--- config.mk ---
export PLATFORM = asap7
export DESIGN_NAME = sram_pixel_writer
export DESIGN_NICKNAME = d
export VERILOG_FILES = /design/src/rtl/sram_pixel_writer.sv
export SDC_FILE = /design/constraint.sdc
export NUM_CORES = 1
export LEC_CHECK = 0
export BUFFER_PORTS_ARGS = -buffer_cell BUFx2_ASAP7_75t_R
export CORE_UTILIZATION = 56
export CORNER = TC
export CTS_CLUSTER_SIZE = 14
export DETAILED_ROUTE_END_ITERATION = 10
export GPL_ROUTABILITY_DRIVEN = 0
export GPL_TIMING_DRIVEN = 0
export HOLD_SLACK_MARGIN = 8.0
export MAX_ROUTING_LAYER = M5
export PLACE_DENSITY = 0.82
export SYNTH_ARGS = -nofsm -noshare
export SYNTH_HDL_FRONTEND = slang
export SYNTH_SLANG_ARGS = --single-unit
--- constraint.sdc ---
# times in ps, capacitances in fF
create_clock -name i_clock -period 320 [get_ports i_clock]
set_clock_uncertainty 10 [all_clocks]
set_input_delay 48 -clock i_clock [delete_from_list [all_inputs] [get_ports i_clock]]
set_output_delay 48 -clock i_clock [all_outputs]
set_load 0.5 [all_outputs]
--- src/rtl/sram_pixel_writer.sv ---
// Packs a stream of 24-bit RGB pixels into 16-bit SRAM words, two pixels per
// three words ({R0,G0}, {B0,R1}, {G1,B1}), for one frame at contiguous addresses.
module sram_pixel_writer #(
    parameter int IMAGE_WIDTH  = 320,
    parameter int IMAGE_HEIGHT = 240
) (
    input  logic        i_clock,
    input  logic        i_reset,
    input  logic        i_start,
    input  logic [17:0] i_base_address,
    input  logic        i_pixel_valid,
    output logic        o_pixel_ready,
    input  logic [23:0] i_pixel_data,
    output logic [17:0] o_sram_address,
    output logic [15:0] o_sram_write_data,
    output logic        o_sram_we_n,
    output logic        o_busy,
    output logic        o_done,
    output logic [9:0]  o_pixel_col,
    output logic [9:0]  o_pixel_row,
    output logic [2:0]  o_state
);

    typedef enum logic [2:0] {
        S_IDLE  = 3'd0,
        S_EVEN  = 3'd1,
        S_ODD   = 3'd2,
        S_ODD_2 = 3'd3,
        S_DONE  = 3'd4
    } state_t;

    localparam logic [9:0] LAST_COL = 10'(IMAGE_WIDTH - 1);
    localparam logic [9:0] LAST_ROW = 10'(IMAGE_HEIGHT - 1);

    state_t      r_state;
    logic [17:0] r_pointer;
    logic [7:0]  r_held_g;
    logic [7:0]  r_held_b;
    logic        r_last_pair;

    logic        w_accept;
    logic        w_last_pixel;

    // Pixel handshake: a pixel transfers on a rising edge where i_pixel_valid
    // and o_pixel_ready are both high; ready depends only on state, never on valid.
    assign o_pixel_ready = (r_state == S_EVEN) || (r_state == S_ODD);
    assign w_accept      = i_pixel_valid && o_pixel_ready;
    assign w_last_pixel  = (o_pixel_col == LAST_COL) && (o_pixel_row == LAST_ROW);
    assign o_state       = r_state;

    always_ff @(posedge i_clock) begin
        if (i_reset) begin
            r_state           <= S_IDLE;
            r_pointer         <= 18'd0;
            r_held_g          <= 8'd0;
            r_held_b          <= 8'd0;
            r_last_pair       <= 1'b0;
            o_sram_address    <= 18'd0;
            o_sram_write_data <= 16'd0;
            o_sram_we_n       <= 1'b1;
            o_busy            <= 1'b0;
            o_done            <= 1'b0;
            o_pixel_col       <= 10'd0;
            o_pixel_row       <= 10'd0;
        end else begin
            o_sram_we_n <= 1'b1;
            o_done      <= 1'b0;

            if (w_accept) begin
                if (o_pixel_col == LAST_COL) begin
                    o_pixel_col <= 10'd0;
                    o_pixel_row <= o_pixel_row + 10'd1;
                end else begin
                    o_pixel_col <= o_pixel_col + 10'd1;
                end
            end

            case (r_state)
                S_IDLE: begin
                    if (i_start) begin
                        r_pointer   <= i_base_address;
                        o_pixel_col <= 10'd0;
                        o_pixel_row <= 10'd0;
                        o_busy      <= 1'b1;
                        r_state     <= S_EVEN;
                    end
                end
                S_EVEN: begin
                    if (w_accept) begin
                        o_sram_address    <= r_pointer;
                        o_sram_write_data <= i_pixel_data[23:8];
                        o_sram_we_n       <= 1'b0;
                        r_held_b          <= i_pixel_data[7:0];
                        r_pointer         <= r_pointer + 18'd1;
                        r_state           <= S_ODD;
                    end
                end
                S_ODD: begin
                    if (w_accept) begin
                        o_sram_address    <= r_pointer;
                        o_sram_write_data <= {r_held_b, i_pixel_data[23:16]};
                        o_sram_we_n       <= 1'b0;
                        r_held_g          <= i_pixel_data[15:8];
                        r_held_b          <= i_pixel_data[7:0];
                        r_pointer         <= r_pointer + 18'd1;
                        // Counters advance this same edge, so remember now
                        // whether this pair closes the frame.
                        r_last_pair       <= w_last_pixel;
                        r_state           <= S_ODD_2;
                    end
                end
                S_ODD_2: begin
                    o_sram_address    <= r_pointer;
                    o_sram_write_data <= {r_held_g, r_held_b};
                    o_sram_we_n       <= 1'b0;
                    r_pointer         <= r_pointer + 18'd1;
                    if (r_last_pair) begin
                        o_done  <= 1'b1;
                        r_state <= S_DONE;
                    end else begin
                        r_state <= S_EVEN;
                    end
                end
                S_DONE: begin
                    o_busy      <= 1'b0;
                    r_last_pair <= 1'b0;
                    r_state     <= S_IDLE;
                end
                default: r_state <= S_IDLE;
            endcase
        end
    end

endmodule
# Word level (Yosys, flattened, before mapping)
# Index checks and enable logic that the tools add are counted.
# op_classes
n_eq_ne	10
reduce_logical	19
bitwise_logic	1
muxes	28
add_sub_neg	3
# op_table
operator	count
$mux 10	8
$mux 18	3
$pmux 18 s3	1
$pmux 16 s3	1
$pmux 18 s2	1
$mux 16	2
$add 10x1->10 const B	2
$add 18x1->18 const B	1
$mux 3	4
$pmux 3 s4	1
$eq 10x8->1 const B	1
$eq 10x9->1 const B	1
$reduce_and 2->1	5
$reduce_and 3->1	3
$eq 3x2->1 const B	2
$ne 2x2->1 const B	3
$pmux 1 s2	3
$reduce_bool 2->1	3
$reduce_bool 3->1	2
$mux 1	4
$reduce_or 2->1	2
$eq 3x1->1 const B	1
$eq 3x3->1 const B	1
$logic_not 3->1	1
4 further kinds	5
# totals
word_cells	73
out_inout_bits	61
ff_bits	95
input_bits	46

# Depth between registers and ports, before layout
# Gate-level depths: netlist of run 1.
# depth
depth_word	6
mapped_depth	8
ltp_nobuf	5

# Worst setup path before layout of run 1
# No wires, ideal clock.
# synth_timing
path_kind	reg2reg
startpoint	register o_pixel_row[0]
endpoint	register o_pixel_row[6]
path_stages_with_launch	7
arrival_ps	264.8
setup_ps	20.2
required_ps	289.8
setup_slack_ps	25.0
path_cell_list	DFFHQNx1 -> OR4x1 -> OR5x2 -> OR3x1 -> BUFx6f -> OAI21x1 -> AND3x2
# synth_between
elab_chain_cells	5
# synth_rtl
item	line	text
start: declaration	20	output logic [9:0] o_pixel_row,
start signal: assignment	72	o_pixel_row <= o_pixel_row + 10'd1;
$add 10x1->10 (*)	72	
$mux 10 (*)	70	if (o_pixel_col == LAST_COL) begin
$mux 10 (*)	69	if (w_accept) begin
$mux 10	80	if (i_start) begin
$mux 10 (*)	78	case (r_state)
# Mark *: on every way between the ends. The rest lies on a longest branch, timed or not.
# A chain may end at the register's enable or synchronous reset.

# Worst setup path after layout of run 1
# layout_timing
startpoint	register o_pixel_col[2]
endpoint	register o_pixel_col[8]
# layout_between
elab_chain_cells	5
elab_cells_between_ends	6
# layout_rtl
item	line	text
start: declaration	19	output logic [9:0] o_pixel_col,
start signal: assignment	74	o_pixel_col <= o_pixel_col + 10'd1;
$add 10x1->10 / $eq 10x9->1 (equally long branches)	74, 70	
$mux 10 (*)	70	
$mux 10 (*)	69	
$mux 10	80	
$mux 10 (*)	78	
# Marked as above.

==> results.tsv, run 1 <==
stage	metric	value	unit
clock_tree	clock slew at reported path FFs	26	ps
routing	Initial DRC Count	169	
routing	via count	5598	
routing	drt total wl	1530	microns
critical_path	reg2reg start	o_pixel_col[2]$_SDFF_PP0_	
clock_tree	TritonCTS clock tree	built	
cells_and_area	FILL cells	640	
routing	Initial DRT Pass Iterations	4	
critical_path	reg-to-reg setup timing slack	8	ps
global_routing	first-pass GRT wire length	2480	microns
timing	Final Cycle Share	97.6	%
critical_path	CP Depth	6	
routing	M2 wire length	599	microns
routing	drt wl/cell	1.99	microns
cells_and_area	area grow syn2layout	19.5	%
critical_path	worst path buffer plus inverter count	1	
die	die span in x	13.2	microns
routing	number of remaining DRC errors	0	
timing	Max Clock Freq	3200	MHz
place	HPWL after DPL	1170	microns
die	Starting Density	56.9	%
yosys	XOR/XNOR Fraction of Synth Area	1.66	%
yosys	post-synthesis cell count	541	
timing	RSZ-0062 raised after global routing	false	
die	chip height	13.2	microns
yosys	Post-Syn Area per Cell	0.130	sq um
timing	Slew @ Worst Pin	77.9	ps
critical_path	Worst R2R Path Depth	6	
critical_path	Worst setup SP type	register	
power	Leakage Power	74.6	nW
yosys	simple-gate share of the synthesized area	20.6	%
cells_and_area	commonest non-fill, non-tap cell in the layout	BUFx2	
power	P per Cell Area	9630	nW/um^2
critical_path	CP max stage cell	DFFHQNx1	
run	max_cap viols	0	
timing	Fin Setup TNS	0	ps
critical_path	critical path fanouts, max	10	
clock_tree	CTS Sinks	95	
critical_path	CP cell instances	OR5x1 -> OR4x2 -> BUFx6f -> OR3x1 -> NAND2x1 -> AND3x2	
timing	max_slew headroom	75.7	%
yosys	synthesized net count	587	
yosys	post-synthesis adder-cell area fraction	0.187	%
critical_path	critical path type	register to register	
cells_and_area	fraction of layout cells with a size suffix above 1	44.3	%
yosys	Most used DFF post-synth	DFFHQNx1	
cells_and_area	diode count	0	
timing	Final min period	312	ps
global_routing	vias in the first global route	5190	
min_path	Hold Crit Class	input port to register	
global_routing	largest net degree at the start of global routing	15	
timing	endpoints failing hold	0	
yosys	Mapped Area	70.1	sq um
yosys	Yosys reg bits	95	
yosys	post-synth cell types	37	
die	Ports	107	
timing	Final setup viols	0	
critical_path	Worst setup EP type	register	
yosys	post-synthesis sequential area ratio	39.5	%
power	Max IR drop VDD	6.07	mV
critical_path	Top Family by Delay on Critical Path	simple AND/OR/NAND/NOR gates	
cells_and_area	most frequent cells in the layout	BUFx2 (165), DFFHQNx1 (94), INVx1 (74), OA211x2 (64), NAND2x1 (60)	
power	Final Power	0.807	mW
critical_path	largest stage delay on the critical path	71	ps
yosys	compound-cell area share of the yosys netlist	28.8	%
clock_tree	Clock Latency Late Sink	65	ps
routing	M4 Wirelength	132	microns
clock_tree	H-tree level count	3	
yosys	Ys Warns	1	
routing	via-per-instance ratio	7.25	
clock_tree	clk buf depth	2	
die	Core Region	123	sq um
run_status	status	finished, final reports clean	
die	standard-cell row count	41	
critical_path	Critical Path RT	363	ps
yosys	FFs w/ async S/R, synth	0	%
critical_path	CP startpoint	o_pixel_col[2]$_SDFF_PP0_	
die	DIE AREA	174	sq um
routing	M3 routed WL	733	microns
yosys	largest family of logic cells by synthesized area	compound AO/OA/AOI/OAI gates	
clock_tree	cts bufs inserted	9	
place	IO Port Bufs	105	
cells_and_area	final net count	732	
cells_and_area	final core occ	68.0	%
critical_path	r2r endpoint	o_pixel_col[8]$_SDFF_PP0_	
global_routing	GR Overflow Total	0	
critical_path	end of the critical path	o_pixel_col[8]$_SDFF_PP0_	
clock_tree	clock tree root buffer cell	BUFx4	
routing	ANT nets after route	0	
global_routing	gr usage total	14.0	%
critical_path	Data arrival, critical path	356	ps
timing	fin. max-slew vios	0	
[layout make-up]
cell class	instances	area (sq um)	share of cell area [%]
clock inverter	3	0.219	0.261
tap	82	2.39	2.86
clock buffer	12	1.27	1.51
buffer	39	3.15	3.76
inverter	75	3.30	3.93
multi-input combinational	332	35.9	42.9
sequential	95	27.7	33.1
timing repair buffer	134	9.78	11.7
[synthesized netlist by cell type (6+ instances only)]
| master | n | area share [%] |
|---|---|---|
| OA21x2 | 10 | 1.5 |
| AO21x1 | 37 | 4.6 |
| DFFHQNx1 | 95 | 40 |
| NOR2x1 | 14 | 1.7 |
| AND2x2 | 12 | 1.5 |
| OR3x1 | 19 | 2.4 |
| BUFx3 | 6 | 0.75 |
| AOI211x1 | 9 | 2.2 |
| AOI21x1 | 7 | 1.2 |
| OR4x1 | 9 | 1.3 |
| OAI21x1 | 14 | 2.3 |
| INVx1 | 74 | 4.6 |
| OA211x2 | 64 | 11 |
| OR2x2 | 10 | 1.2 |
| AND3x1 | 13 | 1.6 |
| BUFx2 | 30 | 3.1 |
| AOI221x1 | 10 | 2.9 |
| NAND2x1 | 60 | 7.5 |
| OAI22x1 | 7 | 1.5 |
[worst min-delay path, delay by kind of cell]
family	cells	cell delay, ps
compound gates	2	31
buf+inv	1	21
[metrics by stage]
stage	instance area [sq um]	hold slack, ps	cells	setup slack [ps]
final	83.7	9.86	772	7.63
after global placement	80.1	43.8	728	10.1
after CTS	83.5	8.75	769	6.60
after detailed placement	80.1	43.8	728	7.51
after floorplan	70.1	41.7	541	25.0
after global routing	83.7	8.46	772	2.08
[power breakdown]
group          internal, mW  switching (mW)
clock network        0.0739           0.114
logic                0.0989           0.100
registers             0.395          0.0247
[per-layer routing]
layer	GRT usage (%)	vias to the layer above	part of all wire [%]
M1	-	2168	-
M2	25.1	2988	39
M3	20.6	366	48
M4	2.67	76	8.6
M5	4.17	0	4.4
M6	-	0	0
M7	-	-	0
[cells by family after synthesis]
logic type / Yosys count
AOI/OAI and AO/OA: 167
xor gates and xnor gates: 7
adders and majority gates: 1
buffers and inverters: 114
DFF: 95
and+or+nand+nor: 157
[worst min-delay path by stage]
stage,start,endpoint,slack (ps),depth (start not counted)
floorplan,o_busy$_SDFFE_PP0P_,o_busy$_SDFFE_PP0P_,42,1
global placement,o_busy$_SDFFE_PP0P_,o_busy$_SDFFE_PP0P_,44,1
detailed placement,o_busy$_SDFFE_PP0P_,o_busy$_SDFFE_PP0P_,44,1
CTS,i_reset,r_last_pair$_SDFFE_PP0P_,9,3
global route,i_reset,r_last_pair$_SDFFE_PP0P_,8,3
finish,i_reset,o_busy$_SDFFE_PP0P_,10,3
[timing repair]
item | 4_1_cts | 5_1_grt
endpoints found under the hold margin | 26 | 2
setup endpoints to repair | 0 | 2
hold buffers | 26 | 2
gates resized for setup | 0 | 1
setup buffers | 0 | 1
[sequential cells by signal (all words and copies together), names as in the netlist]
name / cells
o_state: 3
o_busy: 1
r_pointer: 18
o_pixel_col: 10
o_sram_write_data: 16
o_done: 1
o_pixel_row: 10
r_last_pair: 1
r_held_g: 8
o_sram_address: 18
o_sram_we_n: 1
r_held_b: 8
(Power assumes the default switching activity.)
==> run 2: changes to the inputs <==
--- a/config.mk
+++ b/config.mk
@@ -6,6 +6,7 @@
 export NUM_CORES = 1
 export LEC_CHECK = 0
 export BUFFER_PORTS_ARGS = -buffer_cell BUFx2_ASAP7_75t_R
+export CORE_MARGIN = 1.2
 export CORE_UTILIZATION = 56
 export CORNER = TC
 export CTS_CLUSTER_SIZE = 14
==> run 2 against run 1 <==
Against the previous run: via count decreased by 1.3%; clock-buffer cell count grew 1; sequential power about the same; combinational power barely moved; register-to-register slack gained 2 ps; worst setup slack gained 2.2 ps; global-route usage shrank 0.88 points; critical path depth did not move; first-iteration DRC count shrank 19%; final cell count unchanged; sequential share of layout area decreased by 0.14 points; wire length fell by 1.4%; largest cell class unchanged.
==> results.tsv, run 2 (synthesis results as in run 1) <==
stage	metric	value	unit	change
critical_path	worst path buffer plus inverter count	1		unchanged
die	standard-cell row count	40		-2.4%
routing	Initial DRT Pass Iterations	5		+1
routing	Initial DRC Count	137		-19%
min_path	hold path start	i_base_address[5]		
power	Psw	0.244	mW	+2.1%
critical_path	critical path type	register to register		
timing	Final min period	310	ps	-2.25 ps
critical_path	CP cell instances	OR5x1 -> OR4x2 -> BUFx6f -> OR3x1 -> NAND2x1 -> AND3x2		
critical_path	Top Family by Delay on Critical Path	simple AND/OR/NAND/NOR gates		
power	Internal	0.585	mW	+3.0%
clock_tree	clock tree root buffer cell	BUFx4		
routing	drt total wl	1510	microns	-1.4%
global_routing	largest net degree at the start of global routing	16		+1
clock_tree	PostCTS Resize Cnt	0		unchanged
min_path	Hold Crit Class	input port to register		
cells_and_area	largest registers	o_sram_address x18, r_pointer x18, o_sram_write_data x16		
critical_path	Data arrival, critical path	355	ps	about the same
timing	Final Cycle Share	96.9	%	-0.70 points
cells_and_area	fraction of layout cells with a size suffix above 1	44.4	%	about the same
cells_and_area	commonest non-fill, non-tap cell in the layout	BUFx2		
place	Placed Cells incl. Taps	726		-0.27%
timing	Slew @ Worst Pin	79.5	ps	+1.66 ps
power	Leakage Power	75.1	nW	+0.68%
routing	via-per-instance ratio	7.16		-1.3%
critical_path	largest stage delay on the critical path	71	ps	about the same
global_routing	Top Usage Layer GRT	M2		
power	Comb pwr share	24.0	%	-0.7 points
cells_and_area	FILL cells	643		+0.47%
critical_path	Worst setup EP type	register		
cells_and_area	final net count	733		+0.14%
clock_tree	clk buf depth	2		unchanged
timing	RSZ-0062 raised after global routing	false		
die	chip height	13.6	microns	+3.0%
cells_and_area	Non-Filler Instances	772		unchanged
global_routing	vias in the first global route	5040		-2.9%
timing	Max Clock Freq	3220	MHz	+0.73%
cells_and_area	diode count	0		unchanged
critical_path	CP max stage cell	DFFHQNx1		
die	Starting Density	58.3	%	+1.4 points
global_routing	GR Util M4	2.69	%	+0.022 points
cells_and_area	area grow syn2layout	20.0	%	
power	P per Cell Area	9860	nW/um^2	+2.4%
clock_tree	cts bufs inserted	9		unchanged
cells_and_area	footprint of the multi-input gates	35.9	sq um	unchanged
routing	drt wl/cell	1.96	microns	-1.4%
critical_path	Worst setup SP type	register		
die	Core Region	120	sq um	-2.4%
timing	endpoints failing hold	0		unchanged
timing	Final setup viols	0		unchanged
clock_tree	CTS Sinks	95		unchanged
global_routing	first-pass GRT wire length	2410	microns	-3.1%
global_routing	gr usage total	13.1	%	-0.88 points
power	Flop pwr share	50.6	%	-1.4 points
place	HPWL after DPL	1170	microns	+0.17%
global_routing	GR Util M3	18.5	%	-2.1 points
timing	Fin Setup TNS	0	ps	unchanged
clock_tree	Clock Latency Late Sink	66	ps	about the same
timing	max_slew headroom	75.2	%	-0.52 points
critical_path	critical path fanouts, max	10		unchanged
global_routing	M2 Use GR	24.2	%	-0.89 points
run_status	status	finished, final reports clean		
timing	fin. max-slew vios	0		unchanged
critical_path	CP startpoint	o_pixel_col[1]$_SDFF_PP0_		
power	Max IR drop VDD	7.38	mV	+22%
place	placed cell area	80.1	sq um	about the same
place	dpl ws	8.19	ps	+0.674 ps
routing	via count	5528		-1.3%
critical_path	Critical Path RT	365	ps	about the same
power	clock share of power	25.4	%	+2.1 points
routing	ANT nets after route	0		unchanged
die	die span in x	13.6	microns	+3.0%
cells_and_area	final instance area	84.1	sq um	+0.37%
die	DIE AREA	185	sq um	+6.2%
power	switching part of the total	29.4	%	-0.19 points
cells_and_area	Reg area	27.7	sq um	about the same
global_routing	GR Overflow Total	0		unchanged
critical_path	reg2reg start	o_pixel_col[1]$_SDFF_PP0_		
place	IO Port Bufs	105		unchanged
clock_tree	H-tree level count	3		unchanged
routing	number of remaining DRC errors	0		unchanged
run	max_cap viols	0		unchanged
clock_tree	TritonCTS clock tree	built		
clock_tree	clock slew at reported path FFs	28	ps	+2 ps
die	Ports	107		unchanged
timing	worst setup margin	9.88	ps	+2.25 ps
cells_and_area	most frequent cells in the layout	BUFx2 (165), DFFHQNx1 (95), INVx1 (74), OA211x2 (64), NAND2x1 (60)		
-- run 2: cell count changes in the layout (fill, tap and decap cells not counted), sizes merged --
cell,before,now
BUF,185,187
-- run 2: routing by layer --
| metal | up-vias | wire length [microns] |
|---|---|---|
| M7 | - | 0 |
| M4 | 74 | 148 |
| M1 | 2171 | - |
| M3 | 408 | 684 |
| M5 | 0 | 70 |
| M6 | 0 | 0 |
| M2 | 2875 | 608 |
-- run 2: worst register-to-register path, stage delays in order, from the launching register on --
cell and delay [ps]:
DFFHQNx1 71, OR5x1 51, OR4x2 58, BUFx6f 29, OR3x1 37, NAND2x1 14, AND3x2 30
-- run 2: final cells by class --
cell class                      count  share of cell area, %
Multi-Input combinational cell    332                   42.7
Timing Repair Buffer              135                   11.7
Clock inverter                      3                  0.330
Buffer                             39                   3.75
Clock buffer                       13                   1.80
Tap cell                           80                   2.78
Inverter                           75                   3.92
Sequential cell                    95                   33.0
-- run 2: path summary, 6_finish.rpt --
kind,to,slack (ps),cells past startpoint
worst min-delay path,r_pointer[5]$_SDFFE_PP0P_,12,3
worst min register to register,o_pixel_row[3]$_SDFF_PP0_,46,1
worst max-delay path,o_pixel_col[8]$_SDFF_PP0_,10,6
worst max register to register,o_pixel_col[8]$_SDFF_PP0_,10,6
-- run 2: per-stage QoR --
stage / power [mW] / utilization, % / hold slack, ps
floorplan: 0.577 / - / 41.7
global placement: 0.623 / 66.6 / 43.9
detailed placement: 0.626 / 66.6 / 44.5
CTS: 0.830 / 69.8 / 8.18
global route: 0.853 / 70.0 / 8.95
finish: 0.829 / 70.0 / 12.2
-- run 2: power groups by stage --
stage / logic, mW / clock network, mW / registers, mW
after global placement: 0.189 / 0 / 0.434
after CTS: 0.198 / 0.213 / 0.419
final: 0.199 / 0.211 / 0.419
after detailed placement: 0.192 / 0 / 0.434
after global routing: 0.209 / 0.223 / 0.421
after floorplan: 0.146 / 0 / 0.430
-- run 2: timing repair --
action | CTS | global route
setup buffers | 0 | 1
hold endpoints to repair | 26 | 2
endpoints found under the setup margin | 0 | 1
hold buffers | 27 | 2
